## src/rtl/fetch_unit_pkg.sv

```systemverilog
// rtl/fetch_unit_pkg.sv - shared types for the fetch front end
// Purpose: PcSel (shared with the branch unit), fetch FSM states, queue entry
// type and the target alignment helper.
package Bundle;

  localparam int FETCH_XLEN = 32;

  typedef enum logic [1:0] {
    PC_4     = 2'd0,
    PC_BRJMP = 2'd1,
    PC_JALR  = 2'd2,
    PC_EXC   = 2'd3
  } PcSel;

  typedef enum logic [1:0] {
    REQ   = 2'd0,
    WAIT  = 2'd1,
    DRAIN = 2'd2
  } FetchState;

  typedef struct packed {
    logic [FETCH_XLEN-1:0] pc;
    logic [FETCH_XLEN-1:0] inst;
  } FetchEntry;

  // Instruction addresses are word aligned; low two bits are dropped.
  function automatic logic [FETCH_XLEN-1:0] align_pc(input logic [FETCH_XLEN-1:0] addr);
    return {addr[FETCH_XLEN-1:2], 2'b00};
  endfunction

endpackage

```

## src/rtl/fetch_unit_queue.sv

```systemverilog
// rtl/fetch_unit_queue.sv - 2-entry FIFO between fetch and decode
// Purpose: holds fetched {pc, inst} pairs; flush overrides push and pop.
// Ports: clk, reset (async, active high), push/push_entry, pop, flush,
//        head (oldest entry), count (0..2).
module fetch_queue
  import Bundle::*;
(
  input  logic      clk,
  input  logic      reset,
  input  logic      push,
  input  FetchEntry push_entry,
  input  logic      pop,
  input  logic      flush,
  output FetchEntry head,
  output logic [1:0] count
);

  FetchEntry mem [2];
  logic      rd_ptr;
  logic      wr_ptr;

  assign head = mem[rd_ptr];

  always_ff @(posedge clk or posedge reset) begin
    if (reset) begin
      for (int i = 0; i < 2; i++) mem[i] <= '0;
      rd_ptr <= 1'b0;
      wr_ptr <= 1'b0;
      count  <= 2'd0;
    end else if (flush) begin
      rd_ptr <= 1'b0;
      wr_ptr <= 1'b0;
      count  <= 2'd0;
    end else begin
      if (push) begin
        mem[wr_ptr] <= push_entry;
        wr_ptr      <= ~wr_ptr;
      end
      if (pop) rd_ptr <= ~rd_ptr;
      count <= count + {1'b0, push} - {1'b0, pop};
    end
  end

endmodule

```

## src/rtl/fetch_unit.sv

```systemverilog
// rtl/fetch_unit.sv - instruction fetch front end
// Purpose: fetch PC register, redirect target mux, single-outstanding imem
// request FSM with stale-response drain, and the decode-side queue.
// Ports: clk, reset; ex_valid/pc_sel/br_target/jalr_target/exc_vector from the
//        branch unit; imem_req_* / imem_resp_* to instruction memory;
//        if_valid/if_ready/if_pc/if_inst to decode.
module fetch_unit
  import Bundle::*;
#(
  parameter int              XLEN     = FETCH_XLEN,
  parameter logic [XLEN-1:0] RESET_PC = 32'h8000_0000
) (
  input  logic            clk,
  input  logic            reset,
  input  logic            ex_valid,
  input  PcSel            pc_sel,
  input  logic [XLEN-1:0] br_target,
  input  logic [XLEN-1:0] jalr_target,
  input  logic [XLEN-1:0] exc_vector,
  output logic            imem_req_valid,
  input  logic            imem_req_ready,
  output logic [XLEN-1:0] imem_req_addr,
  input  logic            imem_resp_valid,
  input  logic [XLEN-1:0] imem_resp_data,
  output logic            if_valid,
  input  logic            if_ready,
  output logic [XLEN-1:0] if_pc,
  output logic [XLEN-1:0] if_inst
);

  FetchState       state;
  logic [XLEN-1:0] pc;
  logic [XLEN-1:0] req_pc;
  logic [XLEN-1:0] target;
  logic            redirect;
  logic            accept;
  logic            push;
  logic            pop;
  logic [1:0]      count;
  FetchEntry       head;
  FetchEntry       push_entry;

  assign redirect = ex_valid && (pc_sel != PC_4);

  always_comb begin
    target = pc;
    case (pc_sel)
      PC_BRJMP: target = align_pc(br_target);
      PC_JALR:  target = align_pc(jalr_target);
      PC_EXC:   target = align_pc(exc_vector);
      default:  target = pc;
    endcase
  end

  // Issue is gated on queue space so a returning response always fits.
  assign imem_req_valid = (state == REQ) && (count < 2'd2);
  assign imem_req_addr  = pc;
  assign accept         = imem_req_valid && imem_req_ready;

  // Only a response to a live request, not overtaken by a redirect, is kept.
  assign push       = (state == WAIT) && imem_resp_valid && !redirect;
  assign pop        = if_valid && if_ready;
  assign push_entry = '{pc: req_pc, inst: imem_resp_data};

  always_ff @(posedge clk or posedge reset) begin
    if (reset) begin
      state  <= REQ;
      pc     <= RESET_PC;
      req_pc <= '0;
    end else begin
      if (redirect)    pc <= target;
      else if (accept) pc <= pc + XLEN'(4);

      case (state)
        REQ: begin
          if (accept) begin
            req_pc <= pc;
            state  <= redirect ? DRAIN : WAIT;
          end
        end
        WAIT: begin
          // A response coinciding with a redirect is simply discarded.
          if (imem_resp_valid) state <= REQ;
          else if (redirect)   state <= DRAIN;
        end
        DRAIN: begin
          if (imem_resp_valid) state <= REQ;
        end
        default: state <= REQ;
      endcase
    end
  end

  fetch_queue u_queue (
    .clk        (clk),
    .reset      (reset),
    .push       (push),
    .push_entry (push_entry),
    .pop        (pop),
    .flush      (redirect),
    .head       (head),
    .count      (count)
  );

  assign if_valid = (count != 2'd0);
  assign if_pc    = head.pc;
  assign if_inst  = head.inst;

endmodule

```

## config.mk

```make
export PLATFORM = asap7
export DESIGN_NAME = fetch_unit
export DESIGN_NICKNAME = d
export VERILOG_FILES = /design/src/rtl/fetch_unit_pkg.sv /design/src/rtl/fetch_unit_queue.sv /design/src/rtl/fetch_unit.sv
export SDC_FILE = /design/constraint.sdc
export NUM_CORES = 1
export LEC_CHECK = 0
export BUFFER_PORTS_ARGS = -buffer_cell BUFx2_ASAP7_75t_R
export CAP_MARGIN = 20
export CORE_MARGIN = 2.5
export CORE_UTILIZATION = 55
export CORNER = BC
export CTS_BUF_LIST = BUFx4_ASAP7_75t_R BUFx8_ASAP7_75t_R
export CTS_CLUSTER_SIZE = 40
export DETAILED_ROUTE_END_ITERATION = 8
export GPL_TIMING_DRIVEN = 1
export MAX_ROUTING_LAYER = M5
export PLACE_DENSITY = 0.8
export SLEW_MARGIN = 10
export SYNTH_ARGS = -nofsm -noshare
export SYNTH_HDL_FRONTEND = slang
export SYNTH_HIERARCHICAL = 1
export SYNTH_MINIMUM_KEEP_SIZE = 0
export SYNTH_SLANG_ARGS = --single-unit
export TNS_END_PERCENT = 100
```

## constraint.sdc

```tcl
# times in ps, capacitances in fF
create_clock -name clk -period 507 [get_ports clk]
set_input_delay 25.35 -clock clk [delete_from_list [all_inputs] [get_ports clk]]
set_output_delay 25.35 -clock clk [all_outputs]
set_load 1 [all_outputs]
```

## asap7_excerpts/config.mk

```make
# Excerpt of asap7/config.mk
# The design's config.mk overrides what is set with ?=.
export DONT_USE_CELLS          = *x1p*_ASAP7* *xp*_ASAP7*
export DONT_USE_CELLS          += SDF* ICG*
export IO_PLACER_H             ?= M4
export IO_PLACER_V             ?= M5
export MIN_ROUTING_LAYER       ?= M2
export MIN_CLK_ROUTING_LAYER   ?= M4
export MAX_ROUTING_LAYER       ?= M7
```

## asap7_excerpts/tech.lef

```lef
# Excerpt of asap7/lef/asap7_tech_1x_201209.lef
LAYER M2
  TYPE ROUTING ;
  DIRECTION HORIZONTAL ;
  WIDTH 0.018 ;
  PITCH 0.045 0.036 ;
END M2
LAYER M3
  TYPE ROUTING ;
  DIRECTION VERTICAL ;
  PITCH 0.036 ;
  WIDTH 0.018 ;
END M3
LAYER M4
  TYPE ROUTING ;
  DIRECTION HORIZONTAL ;
  PITCH 0.048 ;
  WIDTH 0.024 ;
END M4
LAYER M5
  TYPE ROUTING ;
  DIRECTION VERTICAL ;
  PITCH 0.048 ;
  WIDTH 0.024 ;
END M5
LAYER M6
  TYPE ROUTING ;
  DIRECTION HORIZONTAL ;
  PITCH 0.064 ;
  WIDTH 0.032 ;
END M6
LAYER M7
  TYPE ROUTING ;
  DIRECTION VERTICAL ;
  PITCH 0.064 ;
  WIDTH 0.032 ;
  TYPE ROUTING ;
  DIRECTION VERTICAL ;
END M7
# Excerpt of asap7/lef/asap7sc7p5t_28_R_1x_220121a.lef
SITE asap7sc7p5t
  CLASS CORE ;
  SIZE 0.054 BY 0.270 ;
END asap7sc7p5t
```

## asap7_excerpts/setRC.tcl

```tcl
# Excerpt of asap7/setRC.tcl
# kohm/um and fF/um, for estimates until the routed wires are extracted.
set_layer_rc -layer M2 -resistance 4.62311E-02 -capacitance 1.84542E-01
set_layer_rc -layer M3 -resistance 3.63251E-02 -capacitance 1.53955E-01
set_layer_rc -layer M4 -resistance 2.03083E-02 -capacitance 1.89434E-01
set_layer_rc -layer M5 -resistance 1.93005E-02 -capacitance 1.71593E-01
set_layer_rc -layer M6 -resistance 1.18619E-02 -capacitance 1.76146E-01
set_layer_rc -layer M7 -resistance 1.25311E-02 -capacitance 1.47030E-01
set_wire_rc -signal -resistance 3.23151E-02 -capacitance 1.73323E-01
set_wire_rc -clock -resistance 5.13971E-02 -capacitance 1.44549E-01
```

## asap7_excerpts/cells.lib

```liberty
/* Excerpt of the cell library that the flow read, with its values unchanged. Cells: for some kinds
   of gate, the type with the most instances after synthesis of the first run. It also covers part
   of the worst setup path after layout of the first run. Some of that path's arcs have their delay
   table, with only the index points near the path's slews and loads. Of an arc's conditions, only
   those that set its delay on the path are kept. Units and nominal conditions, the same in each
   file, are given once. Everything else is left out. */
/* asap7/lib/NLDM/asap7sc7p5t_INVBUF_RVT_FF_nldm_220122.lib.gz */
library (asap7sc7p5t_INVBUF_RVT_FF_nldm_211120) {
  delay_model : table_lookup;
  capacitive_load_unit (1,ff);
  leakage_power_unit : "1pW";
  time_unit : "1ps";
  voltage_unit : "1V";
  nom_temperature : 0;
  nom_voltage : 0.77;
  operating_conditions (PVT_0P77V_0C) {
    process : 1;
    temperature : 0;
    voltage : 0.77;
  }
  lu_table_template (delay_template_7x7_x1) {
    variable_1 : input_net_transition;
    variable_2 : total_output_net_capacitance;
  }
  cell (BUFx6f_ASAP7_75t_R) {
    area : 0.1458;
    pin (Y) {
      direction : output;
      function : "A";
      max_capacitance : 184.32;
      timing () {
        related_pin : "A";
        timing_sense : positive_unate;
        timing_type : combinational;
        cell_fall (delay_template_7x7_x1) {
          index_1 ("80, 160, 320");
          index_2 ("23.04, 46.08, 92.16");
          values ( \
            "37.1106, 46.4456, 64.7215", \
            "46.4533, 55.8543, 74.0139", \
            "60.1279, 69.7688, 87.9994" \
          );
        }
      }
    }
    pin (A) {
      direction : input;
      capacitance : 1.33316;
      rise_capacitance : 1.33316;
      fall_capacitance : 1.32962;
    }
  }
  cell (INVx1_ASAP7_75t_R) {
    area : 0.04374;
    leakage_power () {
      value : 32.6162;
    }
    pin (Y) {
      direction : output;
      function : "!A";
      max_capacitance : 46.08;
      timing () {
        related_pin : "A";
        timing_sense : negative_unate;
        timing_type : combinational;
        cell_rise (delay_template_7x7_x1) {
          index_1 ("10, 20, 40");
          index_2 ("0.72, 1.44, 2.88");
          values ( \
            "6.61307, 8.77241, 12.5882", \
            "8.68634, 11.5546, 16.0743", \
            "11.5826, 15.3862, 21.4407" \
          );
        }
      }
    }
    pin (A) {
      direction : input;
      capacitance : 0.683716;
      rise_capacitance : 0.683678;
      fall_capacitance : 0.683716;
    }
  }
}
/* asap7/lib/NLDM/asap7sc7p5t_OA_RVT_FF_nldm_211120.lib.gz */
library (asap7sc7p5t_OA_RVT_FF_nldm_211120) {
  lu_table_template (delay_template_7x7_x1) {
    variable_1 : input_net_transition;
    variable_2 : total_output_net_capacitance;
  }
  cell (OA21x2_ASAP7_75t_R) {
    area : 0.10206;
    leakage_power () {
      value : 118.393;
    }
    pin (Y) {
      direction : output;
      function : "(A1 * B) + (A2 * B)";
      max_capacitance : 92.16;
      timing () {
        related_pin : "B";
        timing_sense : positive_unate;
        timing_type : combinational;
        when : "(A1 * !A2)";
        cell_rise (delay_template_7x7_x1) {
          index_1 ("5, 10, 20");
          index_2 ("1.44, 2.88");
          values ( \
            "16.2206, 18.7715", \
            "17.1387, 19.688", \
            "18.9316, 21.4773" \
          );
        }
      }
    }
    pin (A1) {
      direction : input;
      capacitance : 0.618357;
      rise_capacitance : 0.61012;
      fall_capacitance : 0.618357;
    }
    pin (A2) {
      direction : input;
      capacitance : 0.64849;
      rise_capacitance : 0.64849;
      fall_capacitance : 0.648421;
    }
    pin (B) {
      direction : input;
      capacitance : 0.636321;
      rise_capacitance : 0.636321;
      fall_capacitance : 0.629252;
    }
  }
}
/* asap7/lib/NLDM/asap7sc7p5t_SIMPLE_RVT_FF_nldm_211120.lib.gz */
library (asap7sc7p5t_SIMPLE_RVT_FF_nldm_250407) {
  lu_table_template (delay_template_7x7) {
    variable_1 : input_net_transition;
    variable_2 : total_output_net_capacitance;
  }
  cell (AND2x2_ASAP7_75t_R) {
    area : 0.08748;
    pin (Y) {
      direction : output;
      function : "(A * B)";
      max_capacitance : 92.16;
      timing () {
        related_pin : "A";
        timing_sense : positive_unate;
        timing_type : combinational;
        cell_rise (delay_template_7x7) {
          index_1 ("10, 20, 40");
          index_2 ("1.44, 2.88, 5.76");
          values ( \
            "15.6383, 18.1461, 22.4705", \
            "17.3846, 19.9057, 24.2429", \
            "19.8962, 22.4671, 26.8813" \
          );
        }
      }
    }
    pin (A) {
      direction : input;
      capacitance : 0.565527;
      rise_capacitance : 0.565527;
      fall_capacitance : 0.554236;
    }
    pin (B) {
      direction : input;
      capacitance : 0.577011;
      rise_capacitance : 0.576139;
      fall_capacitance : 0.577011;
    }
  }
  cell (NAND2x1_ASAP7_75t_R) {
    area : 0.08748;
    cell_leakage_power : 73.0228;
    leakage_power () {
      value : 73.0228;
    }
    pin (Y) {
      direction : output;
      function : "(!A) + (!B)";
      max_capacitance : 46.08;
      timing () {
        related_pin : "B";
        timing_sense : negative_unate;
        timing_type : combinational;
        cell_rise (delay_template_7x7) {
          index_1 ("40, 80, 160");
          index_2 ("0.72, 1.44");
          values ( \
            "13.3297, 16.99", \
            "18.2496, 23.0692", \
            "25.8527, 32.0535" \
          );
        }
      }
    }
    pin (A) {
      direction : input;
      capacitance : 1.07898;
      rise_capacitance : 1.07898;
      fall_capacitance : 1.04531;
    }
    pin (B) {
      direction : input;
      capacitance : 1.08055;
      rise_capacitance : 1.07894;
      fall_capacitance : 1.08055;
    }
  }
  cell (OR3x4_ASAP7_75t_R) {
    area : 0.13122;
    pin (Y) {
      direction : output;
      function : "(A) + (B) + (C)";
      max_capacitance : 184.32;
      timing () {
        related_pin : "B";
        timing_sense : positive_unate;
        timing_type : combinational;
        cell_fall (delay_template_7x7) {
          index_1 ("10, 20");
          index_2 ("46.08, 92.16, 184.32");
          values ( \
            "67.5984, 95.4854, 149.76", \
            "69.872, 97.7653, 152.029" \
          );
        }
      }
    }
    pin (A) {
      direction : input;
      capacitance : 0.654447;
      rise_capacitance : 0.654447;
      fall_capacitance : 0.653535;
    }
    pin (B) {
      direction : input;
      capacitance : 0.61331;
      rise_capacitance : 0.601332;
      fall_capacitance : 0.61331;
    }
    pin (C) {
      direction : input;
      capacitance : 0.642274;
      rise_capacitance : 0.629665;
      fall_capacitance : 0.642274;
    }
  }
}
/* asap7/lib/NLDM/asap7sc7p5t_SEQ_RVT_FF_nldm_220123.lib */
library (asap7sc7p5t_SEQ_RVT_FF_nldm_220123) {
  lu_table_template (delay_template_7x7) {
    variable_1 : input_net_transition;
    variable_2 : total_output_net_capacitance;
  }
  cell (DFFASRHQNx1_ASAP7_75t_R) {
    area : 0.37908;
    pin (QN) {
      direction : output;
      function : "IQN";
      max_capacitance : 46.08;
      timing () {
        related_pin : "CLK";
        timing_sense : non_unate;
        timing_type : rising_edge;
        cell_fall (delay_template_7x7) {
          index_1 ("10, 20");
          index_2 ("2.88, 5.76");
          values ( \
            "48.2945, 57.9249", \
            "51.0991, 60.73" \
          );
        }
      }
    }
    pin (CLK) {
      direction : input;
      capacitance : 0.503152;
      rise_capacitance : 0.503152;
      fall_capacitance : 0.502958;
    }
    pin (D) {
      direction : input;
      capacitance : 0.623429;
      rise_capacitance : 0.623429;
      fall_capacitance : 0.620511;
    }
    pin (RESETN) {
      direction : input;
      capacitance : 0.802909;
      rise_capacitance : 0.802909;
      fall_capacitance : 0.800303;
    }
    pin (SETN) {
      direction : input;
      capacitance : 1.16446;
      rise_capacitance : 1.16211;
      fall_capacitance : 1.16446;
    }
    ff (IQN,IQNN) {
      clear : "!SETN";
      clocked_on : "CLK";
      next_state : "!D";
      preset : "!RESETN";
    }
  }
}
```

# Yosys cells after proc, flatten, opt, wreduce, memory -nomap -nowiden
# Index checks and enable logic that the tools add are counted.
[totals]
elab_cells = 69
register_bits = 198
[classes]
n_reduce_logical = 18
n_mux = 20
bitwise_logic = 5
add_sub_neg = 3
eq_ne = 9
order_cmp = 4
[op_table]
columns = ["operator", "n"]
rows = [
  ["$mux W64", 4],
  ["$bwmux W128", 1],
  ["$pmux W32 S3", 1],
  ["$demux W64 S1", 1],
  ["$mux W32", 2],
  ["$add A32 B3 Y32 const B", 1],
  ["$mux W2", 6],
  ["$reduce_bool A2 Y1", 5],
  ["$logic_and A1 B1 Y1", 7],
  ["$eq A2 B2 Y1 const B", 3],
  ["$pmux W2 S3", 1],
  ["$reduce_and A2 Y1", 3],
  ["$eq A2 B1 Y1 const B", 2],
  ["$ge A2 B2 Y1 const B", 2],
  ["$mux W1", 4],
  ["$ne A2 B2 Y1 const B", 2],
  ["$ne A4 B1 Y1 const B", 1],
  ["$not A1 Y2", 2],
  ["$ne A3 B3 Y1 const B", 1],
  ["$not A1 Y1", 3],
  ["$reduce_and A3 Y1", 1],
  ["$add A2 B1 Y2", 1],
  ["$logic_not A2 Y1", 1],
  ["$lt A2 B1 Y1 const B", 1],
  ["3 further kinds", 3],
]

# Depth between registers and ports, before layout
# Gate-level depths: netlist of the first run.
[depth]
word_depth = 7
mapped_depth = 10
ltp_nobuf = 7

# Cells and area by module
# Netlist of the first run, hierarchy kept.
[by_module_without_submodules]
columns = ["module", "area_per_inst_um2", "cells_each", "instances", "seq_area_each_um2"]
rows = [
  ["fetch_queue", 97.438, 644, 1, 50.039],
  ["fetch_unit", 63.088, 519, 1, 23.503],
]

# Least setup slack after synthesis of the first run
# No wires, ideal clock.
[synth_timing]
path_kind = "input port to flip-flop"
startpoint = "in pc_sel[0]"
endpoint = "reg u_queue/mem[100] in the netlist's numbering"
arrival_ps = 236.7
stages = 10
n_path_buf = 4
setup_ps = 14.6
t_required_ps = 492.4
setup_slack_ps = 255.7
path_cell_list = "BUFx2 -> OAI21x1 -> BUFx2 -> AND3x1 -> INVx1 -> OR3x2 -> BUFx12f -> BUFx12f -> NAND2x1 -> OA21x2"
[synth_via]
elab_chain_cells = 5
word_cells_on_any_way = 6
classes_between = "bitwise (1); reduce/logical (5)"
[synth_lines]
columns = ["item", "line", "text"]
rows = [
  ["start: declaration", "fetch_unit.sv:16", "input PcSel pc_sel,"],
  ["$reduce_bool A2 Y1", "fetch_unit.sv:43", "assign redirect = ex_valid && (pc_sel != PC_4);"],
  ["$logic_and A1 B1 Y1", "fetch_unit.sv:43", ""],
  ["$logic_not A1 Y1", "fetch_unit.sv:61", "assign push = (state == WAIT) && imem_resp_valid && !redirect;"],
  ["$logic_and A1 B1 Y1", "fetch_unit.sv:61", ""],
  ["via push", "fetch_unit.sv:37", "logic push;"],
  ["$reduce_and A2 Y1 (no line)", "-", ""],
  ["end signal: indexed assignment", "fetch_unit_queue.sv:36", "mem[wr_ptr] <= push_entry;"],
  ["end: declaration", "fetch_unit_queue.sv:18", "FetchEntry mem [2];"],
]
# The timed path passes the listed nets, and every way through them passes these cells.
# A chain may end at the register's enable or synchronous reset.

# Worst setup path in the final report of the first run
[layout_timing]
startpoint = "reg state[0]"
endpoint = "reg u_queue/mem[127] in the netlist's numbering"
[layout_via]
elab_chain_cells = 4
[layout_lines]
columns = ["item", "line", "text"]
rows = [
  ["start: declaration", "fetch_unit.sv:31", "FetchState state;"],
  ["start signal: assignment", "fetch_unit.sv:78", "state <= redirect ? DRAIN : WAIT;"],
  ["$eq A2 B1 Y1", "fetch_unit.sv:61", ""],
  ["$logic_and A1 B1 Y1 (2 in series)", "fetch_unit.sv:61", ""],
  ["via push", "fetch_unit.sv:37", ""],
  ["$reduce_and A2 Y1 (no line)", "-", ""],
]
# The timed path passes the listed nets, and every way through them passes these cells.

# Use of the excerpt's cells after synthesis of the first run
[synth_cell_usage]
columns = ["lib_cell", "n", "area_um2"]
rows = [
  ["NAND2x1", 258, 22.570],
  ["OA21x2", 226, 23.066],
  ["INVx1", 199, 8.704],
  ["DFFASRHQNx1", 194, 73.542],
  ["BUFx6f", 4, 0.583],
  ["AND2x2", 3, 0.262],
  ["types not in the excerpt (27)", 279, 31.799],
  ["all cells", 1163, 160.526],
]

# Cell delays on the worst setup path of the routed design of the first run
# Loads are pin plus wire capacitance. Wire resistance can move a delay away from a plain table lookup.
[layout_launch]
path_kind = "flip-flop to flip-flop"
launch_clk_at_ps = 60.5
[layout_path_arcs]
columns = ["lib_cell", "arc", "edges", "input_wire_delay_ps", "input_slew_ps", "load_cap_fF", "cell_delay_ps", "t_out_ps"]
rows = [
  ["DFFASRHQNx1", "CLK to QN", "rise to fall", 0.0, 16.9, 4.62, 55.7, 116.2],
  ["INVx1", "A to Y", "fall to rise", 0.6, 37.5, 0.62, 10.7, 127.4],
  ["AND2x2", "A to Y", "rise to rise", 0.0, 12.4, 1.42, 16.0, 143.4],
  ["AND3x1", "C to Y", "rise to rise", 0.0, 9.0, 4.25, 28.2, 171.7],
  ["INVx1", "A to Y", "rise to fall", 0.7, 30.6, 2.09, 13.9, 186.2],
  ["OR3x4", "B to Y", "fall to fall", 0.1, 17.7, 68.98, 67.9, 254.2],
  ["BUFx6f", "A to Y", "fall to fall", 35.5, 151.8, 32.01, 44.3, 334.0],
  ["NAND2x1", "B to Y", "fall to rise", 11.7, 51.4, 0.80, 15.1, 360.8],
  ["OA21x2", "B to Y", "rise to rise", 0.1, 16.5, 0.70, 17.0, 377.9],
]
[layout_path_end]
arrival_ps = 377.9
t_required_ps = 551.9
setup_slack_ps = 173.9

==> results of run 1 <==
==> cell usage in the layout, fill, tap and decap left out, types with 4 or more instances in the layout <==
| master | instances |
|---|---|
| OR3x1 | 16 |
| TIEHIx1 | 194 |
| INVx1 | 197 |
| OR2x2 | 5 |
| NOR2x1 | 7 |
| OA211x2 | 36 |
| AOI22x1 | 23 |
| OR4x1 | 20 |
| INVx5 | 5 |
| NAND2x1 | 258 |
| DFFASRHQNx1 | 194 |
| BUFx8 | 16 |
| BUFx2 | 376 |
| BUFx6f | 5 |
| OR5x1 | 11 |
| INVx4 | 4 |
| XNOR2x2 | 24 |
| TIELOx1 | 6 |
| AND3x1 | 5 |
| AO21x1 | 31 |
| OA21x2 | 226 |
| BUFx3 | 5 |
==> tightest hold or removal path: stages <==
cell,delay (ps)
BUFx2,10
INVx1,4
OA211x2,17
AO21x1,12
AOI22x1,7
==> area by class of cell <==
cell class              count  area (um2)  area share
clock inverters            15        2.35      0.0119
well taps                 124        3.62      0.0183
repair buffers            387        28.9       0.146
clock buffers              17        2.90      0.0147
flip-flops and latches    194        73.5       0.372
multi-input cells         685        69.0       0.349
inverters                 199        8.75      0.0442
tie cells                 200        8.75      0.0442
==> layer usage <==
metal / vias up / share of wire / wire, um
M7: - / 0 / 0
M4: 83 / 0.17 / 585
M2: 6242 / 0.35 / 1230
M5: 0 / 0.020 / 71
M1: 4543 / - / -
M3: 721 / 0.46 / 1630
M6: 0 / 0 / 0
==> worst min path at each step <==
stage | start | endpoint
4_1_cts | br_target[9] | imem_req_addr[9]
3_5_place_dp | imem_resp_data[8] | u_queue/mem[8]
2_1_floorplan | imem_resp_data[0] | u_queue/mem[0]
6_report | jalr_target[5] | imem_req_addr[5]
5_1_grt | imem_resp_data[2] | u_queue/mem[66]
3_3_place_gp | imem_resp_data[29] | u_queue/mem[93]
==> state kept, by name, indices dropped and copies added (netlist names) <==
register	cells
u_queue/mem	128
u_queue/wr_ptr	1
imem_req_addr	30
u_queue/rd_ptr	1
u_queue/count	2
state	2
req_pc	30
==> repair_timing <==
action	in CTS	in global routing
resized for setup	0	0
endpoints found under the hold margin	141	25
setup endpoints to repair	0	0
hold buffers	131	20
==> power by group through the flow <==
| stage | logic, W | clock network (W) | registers (W) |
|---|---|---|---|
| floorplan | 0.000936 | 0 | 0.00107 |
| global placement | 0.00112 | 0 | 0.00109 |
| detailed placement | 0.00114 | 0 | 0.00109 |
| CTS | 0.00116 | 0.000405 | 0.00107 |
| global route | 0.00123 | 0.000420 | 0.00109 |
| finish | 0.00116 | 0.000399 | 0.00107 |
==> kinds of logic (layout without fill, tap and decap cells) <==
family                 after synthesis  in the layout  synth area share
buffers and inverters              281            618             0.112
other                                3            200          0.000817
XOR/XNOR                            29             29            0.0292
AO/OA/AOI/OAI                      326            326             0.215
flip-flops                         194            194             0.458
AND/OR/NAND/NOR                    330            330             0.185
==> through the flow <==
step | setup slack (ps) | cell area (um2) | hold WS [ps]
3_5_place_dp | 142 | 182 | 43.0
6_report | 174 | 198 | 1.66
3_3_place_gp | 142 | 181 | 42.9
4_1_cts | 191 | 196 | 0.0439
2_1_floorplan | 236 | 169 | 30.2
5_1_grt | 167 | 198 | 0.0641
==> flow_metrics.env, run 1 <==
export IMPL_status="completed"
export IMPL_rr_startpoint="state[0]"
export IMPL_synth_area_leaders="DFFASRHQNx1 (46%), OA21x2 (14%), NAND2x1 (14%)"
export IMPL_insertedDiodeCount=0
export IMPL_async_reset_ff_frac=1.00
export IMPL_wl_per_cell_um=1.93
export IMPL_gp_congestion=0.566
export IMPL_timing_rr_end="u_queue/mem[127]"
export IMPL_r2r_worst_path_cells=8
export IMPL_p_sw_w=0.000917
export IMPL_first_global_vias=10500
export IMPL_clk_pin_slew_ps=18
export IMPL_startpoint="state[0]"
export IMPL_fillCellCount=1423
export IMPL_io_buffers=225
export IMPL_numCtsBuffers=17
export IMPL_switching_share=0.348
export IMPL_insertion_delay_ps=61
export IMPL_cts_tree="built"
export IMPL_power_frac_comb=0.441
export IMPL_drive_gt1_frac=0.425
export IMPL_ys_seq_area_frac=0.458
export IMPL_crit_end="u_queue/mem[127]"
export IMPL_yosysUniqueCellTypes=33
export IMPL_yosys_warnings=33
export IMPL_crit_chain="INVx1 > AND2x2 > AND3x1 > INVx1 > OR3x4 > BUFx6f > NAND2x1 > OA21x2"
export IMPL_grt_use_m4=0.0585
export IMPL_fp_dieW_um=22.1
export IMPL_cp_depth=8
export IMPL_cp_common_cell="INVx1"
export IMPL_cpLargestDelayFamily="simple AND/OR/NAND/NOR gates"
export IMPL_p_int_w=0.00172
export IMPL_fin_crit_ps=333
export IMPL_viasPerCell=6.36
export IMPL_yosysMostFrequentCell="NAND2x1"
export IMPL_crit_path_end_kind="flop"
export IMPL_hold_depth=5
export IMPL_via_count=11600
export IMPL_synth_top_flop_cell="DFFASRHQNx1"
export IMPL_seqPwrFrac=0.408
export IMPL_syn_mean_instance_area_um2=0.138
export IMPL_cpMaxStageDelayCell="OR3x4"
export IMPL_pwr_share_clk=0.152
export IMPL_synth_common_cells="NAND2x1 (258), OA21x2 (226), INVx1 (199), DFFASRHQNx1 (194), BUFx2 (49)"
export IMPL_cts_htree_levels=4
export IMPL_drc_errors=0
export IMPL_yosysTopAreaCellShare=0.458
export IMPL_firstDrtPassIters=4
export IMPL_die_height_um=22.1
export IMPL_cp_max_fo=66
export IMPL_dpl_cell_count=1638
export IMPL_fin_skew_ps=5.56
export IMPL_setup_violations=0
export IMPL_arrival_ps=378
export IMPL_grt_pass1_wl_um=5450
export IMPL_final_cells=1821
export IMPL_slew_headroom=0.264
export IMPL_cp_num_buf_inv=3
export IMPL_worst_slew_pin_slew_ps=235
export IMPL_synthCells=1163
export IMPL_syn_area_um2=161
export IMPL_numClockSinks=194
export IMPL_synth_seq_cells=194
export IMPL_startpoint_type="flop"
export IMPL_post_cts_setup_buffers=0
export IMPL_cap_viol_max_count=0
export IMPL_fmax_mhz=3000
export IMPL_hp_class="primary input to flop"
export IMPL_rsz0062_at_grt="no"
export IMPL_power_density_cell_area_nw_per_um2=13300
export IMPL_groute_usage_overall=0.112
export IMPL_peakVddDrop_mv=5.24
export IMPL_crit_type="flop to flop"
export IMPL_drt_initial_drc_count=307
export IMPL_fin_setup_tns_ps=0
export IMPL_final_antenna_net_count=0
export IMPL_slowest_delay_ps=68
export IMPL_grt_use_m2=0.183
export IMPL_initial_core_util=0.564
export IMPL_routed_wirelength_um=3510
export IMPL_fin_crit_sh=0.657
export IMPL_nNetsFinal=1820
export IMPL_slew_viol_final=0
export IMPL_die_area_um2=488
export IMPL_syn_to_final_growth_pct=23.2
export IMPL_dpl_hpwl_um=2530
export IMPL_worstPathRequired_ps=552
export IMPL_busiest_layer="M2"
export IMPL_finalHoldViolCount=0
export IMPL_io_pins=234
export IMPL_utilization=0.695
export IMPL_power_static_leakage_nw=109
export IMPL_cts_max_path_buffers=2
export IMPL_grtUsagem3=0.164
export IMPL_fp_row_count=62
export IMPL_rrSetupSlack_ps=174
export IMPL_coreArea_um2=285
export IMPL_synth_top_area_cell="DFFASRHQNx1"
export IMPL_root_buffer="BUFx4"
export IMPL_grt_max_degree=75
export IMPL_finalPower_w=0.00263
export IMPL_grt_overflow=0
Power figures use the tool's default switching activity.
==> inputs of run 2 (changes only) <==
Clock period 507 ps to 330 ps, I/O delays scaled along.
==> run 2 against run 1 <==
Compared with the run above:
- critical path type unchanged
- power rose by 55%
- clock skew fell by 0.56 ps
- highest routed layer unchanged
- hold slack improved by 1.8 ps
- final area rose by 2.5%
==> flow_metrics.env, run 2 (synthesis gave the netlist of run 1 again) <==
export IMPL_status="completed"
export IMPL_coreArea_um2=285
export IMPL_numClockSinks=194
export IMPL_root_buffer="BUFx4"
export IMPL_largest_register_ffs=128
export IMPL_groute_usage_overall=0.116
export IMPL_power_static_leakage_nw=114
export IMPL_crit_type="flop to flop"
export IMPL_worstPathRequired_ps=373
export IMPL_cpMaxStageDelayCell="DFFASRHQNx1"
export IMPL_finalHoldViolCount=0
export IMPL_syn_to_final_growth_pct=26.2
export IMPL_crit_path_end_kind="flop"
export IMPL_drt_initial_drc_count=225
export IMPL_multi_input_area_um2=69.0
export IMPL_die_height_um=22.1
export IMPL_final_cell_mix="BUFx2 (445), NAND2x1 (258), OA21x2 (226), INVx1 (197)"
export IMPL_worst_slew_pin_slew_ps=174
export IMPL_cts_resized=0
export IMPL_post_cts_setup_buffers=0
export IMPL_io_buffers=225
export IMPL_fp_dieW_um=22.1
export IMPL_rsz0062_at_grt="no"
export IMPL_via_count=11900
export IMPL_arrival_ps=351
export IMPL_cts_htree_levels=4
export IMPL_die_area_um2=488
export IMPL_grt_pass1_wl_um=5640
export IMPL_cts_hold_buf=219
export IMPL_drive_gt1_frac=0.450
export IMPL_fin_crit_sh=0.931
export IMPL_startpoint_type="flop"
export IMPL_crit_chain="INVx1 > AND2x2 > AND3x1 > INVx1 > OR3x4 > BUFx6f > NAND2x1 > OA21x2 > BUFx2"
export IMPL_insertedDiodeCount=0
export IMPL_fin_skew_ps=5.00
export IMPL_largest_register="u_queue/mem"
export IMPL_fp_row_count=62
export IMPL_routed_wirelength_um=3610
export IMPL_fin_crit_ps=307
export IMPL_fillCellCount=1410
export IMPL_fin_setup_tns_ps=0
export IMPL_fmax_mhz=3250
export IMPL_cap_viol_max_count=0
export IMPL_viasPerCell=6.27
export IMPL_clk_pin_slew_ps=16
export IMPL_cp_num_buf_inv=4
export IMPL_hp_class="primary input to flop"
export IMPL_slew_viol_final=0
export IMPL_route_m4_wl_um=554
export IMPL_slowest_delay_ps=55
export IMPL_setup_violations=0
export IMPL_gp_congestion=0.564
export IMPL_dpl_hpwl_um=2560
export IMPL_io_pins=234
export IMPL_grt_overflow=0
export IMPL_grt_max_degree=93
export IMPL_cts_max_path_buffers=2
export IMPL_slew_headroom=0.457
export IMPL_numCtsBuffers=17
export IMPL_final_cells=1898
export IMPL_drc_errors=0
export IMPL_firstDrtPassIters=4
export IMPL_wl_m3_um=1730
export IMPL_mostFrequentLayoutCell="BUFx2"
export IMPL_power_density_cell_area_nw_per_um2=20200
export IMPL_final_antenna_net_count=0
export IMPL_register_area_um2=73.5
export IMPL_initial_core_util=0.564
export IMPL_cpLargestDelayFamily="simple AND/OR/NAND/NOR gates"
export IMPL_cp_common_cell="INVx1"
export IMPL_first_global_vias=10900
export IMPL_peakVddDrop_mv=7.09
export IMPL_nNetsFinal=1900
export IMPL_cp_max_fo=37
export IMPL_dpl_cell_count=1648
export IMPL_wl_per_cell_um=1.90
export IMPL_cts_tree="built"
export IMPL_insertion_delay_ps=60
export IMPL_wl_m2_um=1250
[run 2: cell types whose count changed in the layout (fill, tap and decap cells not counted), moves of 2 or more]
cell and change:
BUFx8 +2, INVx4 -2, BUFx2 +69, CKINVDCx6p67 -3, BUFx3 +10, INVx5 -3, INVx3 +3
[run 2: per-layer routing]
metal / vias to the layer above / share of wire / track usage
M5: 0 / 0.020 / 0.0152
M7: - / 0 / -
M3: 719 / 0.48 / 0.176
M1: 4699 / - / -
M6: 0 / 0 / -
M4: 97 / 0.15 / 0.0578
M2: 6378 / 0.35 / 0.187
[run 2: final timing paths]
| path | from | end | cells after the start | slack [ps] |
|---|---|---|---|---|
| worst max-delay path | state[0] | u_queue/mem[72] | 9 | 23 |
| worst min-delay path | ex_valid | imem_req_addr[2] | 3 | 3 |
| worst max register to register | state[0] | u_queue/mem[72] | 9 | 23 |
| worst min register to register | u_queue/mem[48] | u_queue/mem[48] | 2 | 48 |
| max in group asynchronous | reset | u_queue/mem[62] | 7 | 209 |
| min in group asynchronous | reset | u_queue/mem[51] | 5 | 4 |
[run 2: worst reg2reg max path, stage delays in order, from the launching register on]
cell and delay [ps]:
DFFASRHQNx1 55, INVx1 11, AND2x2 16, AND3x1 28, INVx1 14, OR3x4 54
BUFx6f 53, NAND2x1 29, OA21x2 17, BUFx2 13
[run 2: layout make-up]
cell class                 instances  share of cell area
timing repair buffer             467               0.172
tie                              200              0.0432
sequential                       194               0.363
tap                              124              0.0178
inverter                         199              0.0432
clock inverter                     9             0.00353
multi-input combinational        685               0.340
clock buffer                      20              0.0165
[run 2: power breakdown]
group	internal, W	leakage [nW]	total, W	switching [W]
Sequential	0.00137	24.4	0.00164	0.000270
Clock	0.000276	3.40	0.000578	0.000302
Combinational	0.00106	86.4	0.00187	0.000816
Total	0.00271	114	0.00409	0.00139
[run 2: stage by stage]
step | setup WS [ps] | total power, W | area (um2) | util | hold WS [ps]
finish | 22.7 | 0.00409 | 203 | 0.712 | 3.47
global route | 20.2 | 0.00424 | 203 | 0.712 | 0.296
CTS | 41.6 | 0.00410 | 202 | 0.710 | 0.300
detailed placement | 59.3 | 0.00341 | 182 | 0.640 | 34.1
global placement | 61.0 | 0.00339 | 182 | 0.640 | 34.1
floorplan | 67.6 | 0.00307 | 169 | - | 21.4
==> inputs of run 3 (changes only) <==
Settings changed: RECOVER_POWER from default to 50.
Clock period 330 ps to 345 ps, I/O delays scaled along.
==> run 3 against run 2 <==
Compared with the run above:
- the run now ends with capacitance limit, slew limit unresolved
- clock-buffer cell count down 2
- critical path depth unchanged
- utilization up 0.53 points
- die area unchanged
- register-to-register slack better by 14 ps
- global-route usage up 0.054 points
==> flow_metrics.env, run 3 (synthesis gave the netlist of run 1 again) <==
export IMPL_grt_max_degree=93
export IMPL_wl_per_cell_um=1.91
export IMPL_setup_violations=0
export IMPL_slew_viol_final=60
export IMPL_cts_max_path_buffers=2
export IMPL_fin_crit_sh=0.892
export IMPL_drive_gt1_frac=0.449
export IMPL_slowest_delay_ps=56
export IMPL_dpl_hpwl_um=2550
export IMPL_cts_htree_levels=4
export IMPL_cap_viol_max_count=1
export IMPL_gp_congestion=0.579
export IMPL_status="finished with violations"
export IMPL_fp_dieW_um=22.1
export IMPL_largest_register_ffs=128
export IMPL_nNetsFinal=1901
export IMPL_final_cell_mix="BUFx2 (455), NAND2x1 (258), OA21x2 (226), INVx1 (199)"
export IMPL_groute_usage_overall=0.116
export IMPL_drc_errors=0
export IMPL_insertion_delay_ps=60
export IMPL_cp_common_cell="INVx1"
export IMPL_firstDrtPassIters=4
export IMPL_wl_m3_um=1740
export IMPL_crit_chain="INVx1 > AND2x2 > AND3x1 > INVx1 > OR3x4 > BUFx3 > NAND2x1 > OA21x2 > BUFx2"
export IMPL_fin_skew_ps=4.62
export IMPL_die_height_um=22.1
export IMPL_cts_tree="built"
export IMPL_cpMaxStageDelayCell="OR3x4"
export IMPL_post_cts_setup_buffers=0
export IMPL_mostFrequentLayoutCell="BUFx2"
export IMPL_clk_pin_slew_ps=17
export IMPL_routed_wirelength_um=3630
export IMPL_viasPerCell=6.30
export IMPL_io_buffers=225
export IMPL_drt_initial_drc_count=309
export IMPL_worst_slew_pin_slew_ps=389
export IMPL_hp_class="primary input to flop"
export IMPL_crit_path_end_kind="flop"
export IMPL_grt_overflow=0
export IMPL_die_area_um2=488
export IMPL_violations="capacitance limit, slew limit"
export IMPL_arrival_ps=355
export IMPL_crit_type="flop to flop"
export IMPL_holdWs_ps=2.50
export IMPL_first_global_vias=11200
export IMPL_coreArea_um2=285
export IMPL_fillCellCount=1395
export IMPL_via_count=12000
export IMPL_dp_worst_setup_slack_ps=69.9
export IMPL_slew_headroom=-0.217
export IMPL_r2r_worst_path_cells=9
export IMPL_fmax_mhz=3250
export IMPL_fin_crit_ps=308
export IMPL_worstPathRequired_ps=392
export IMPL_dpl_cell_count=1645
export IMPL_io_pins=234
export IMPL_initial_core_util=0.564
export IMPL_syn_to_final_growth_pct=27.2
export IMPL_setup_ws_ps=37.2
export IMPL_hold_depth=6
export IMPL_final_antenna_net_count=0
export IMPL_startpoint_type="flop"
export IMPL_route_m4_wl_um=582
export IMPL_peakVddDrop_mv=6.73
export IMPL_largest_register="u_queue/mem"
export IMPL_cp_max_fo=36
export IMPL_grt_pass1_wl_um=5680
export IMPL_fp_row_count=62
export IMPL_finalPower_w=0.00399
export IMPL_power_static_leakage_nw=114
export IMPL_numClockSinks=194
export IMPL_wl_m2_um=1240
export IMPL_insertedDiodeCount=0
export IMPL_rsz0062_at_grt="no"
export IMPL_fin_setup_tns_ps=0
export IMPL_root_buffer="BUFx4"
export IMPL_finalHoldViolCount=0
export IMPL_final_cells=1902
export IMPL_numCtsBuffers=17
export IMPL_power_density_cell_area_nw_per_um2=19500
==> run 3: repair_timing <==
action | in CTS | in global routing
resized for setup | 0 | 0
hold endpoints to repair | 193 | 3
hold buffers | 222 | 3
==> run 3: layer usage <==
layer / part of all wire / track usage
M2: 0.34 / 0.184
M3: 0.48 / 0.178
M4: 0.16 / 0.0598
M5: 0.018 / 0.0156
M6: 0 / -
M7: 0 / -
==> run 3: through the flow <==
stage | util | instance area [um2]
2_1_floorplan | - | 169
3_3_place_gp | 0.639 | 182
3_5_place_dp | 0.639 | 182
4_1_cts | 0.717 | 204
5_1_grt | 0.717 | 204
6_report | 0.717 | 204
==> run 3: cell type report <==
cell class | count | area (um2) | area share
clock inverters | 14 | 2.86 | 0.0140
tie cells | 200 | 8.75 | 0.0429
repair buffers | 468 | 34.7 | 0.170
multi-input cells | 685 | 68.9 | 0.338
well taps | 124 | 3.62 | 0.0177
flip-flops and latches | 194 | 73.5 | 0.360
inverters | 199 | 8.70 | 0.0426
clock buffers | 18 | 3.08 | 0.0151
==> run 3: worst paths after layout <==
| kind | start | end | slack [ps] |
|---|---|---|---|
| worst max-delay path | state[0] | u_queue/mem[64] | 37 |
| max in group asynchronous | reset | u_queue/mem[114] | 82 |
| worst min-delay path | jalr_target[21] | imem_req_addr[21] | 2 |
| worst max register to register | state[0] | u_queue/mem[64] | 37 |
| worst min register to register | imem_req_addr[30] | req_pc[30] | 48 |
| min in group asynchronous | reset | req_pc[19] | 41 |
==> run 3: power breakdown <==
group	switching, W	internal, W	total, W	leakage, nW
combinational	0.000781	0.00101	0.00179	85.5
clock	0.000350	0.000269	0.000619	4.00
sequential	0.000259	0.00132	0.00158	24.4
==> run 3: worst max-delay path: cells and delay by family (launching register included) <==
family / cells / cell delay, ps
buffers and inverters: 4 / 84
and+or+nand+nor: 4 / 115
DFF: 1 / 55
AOI/OAI and AO/OA: 1 / 17
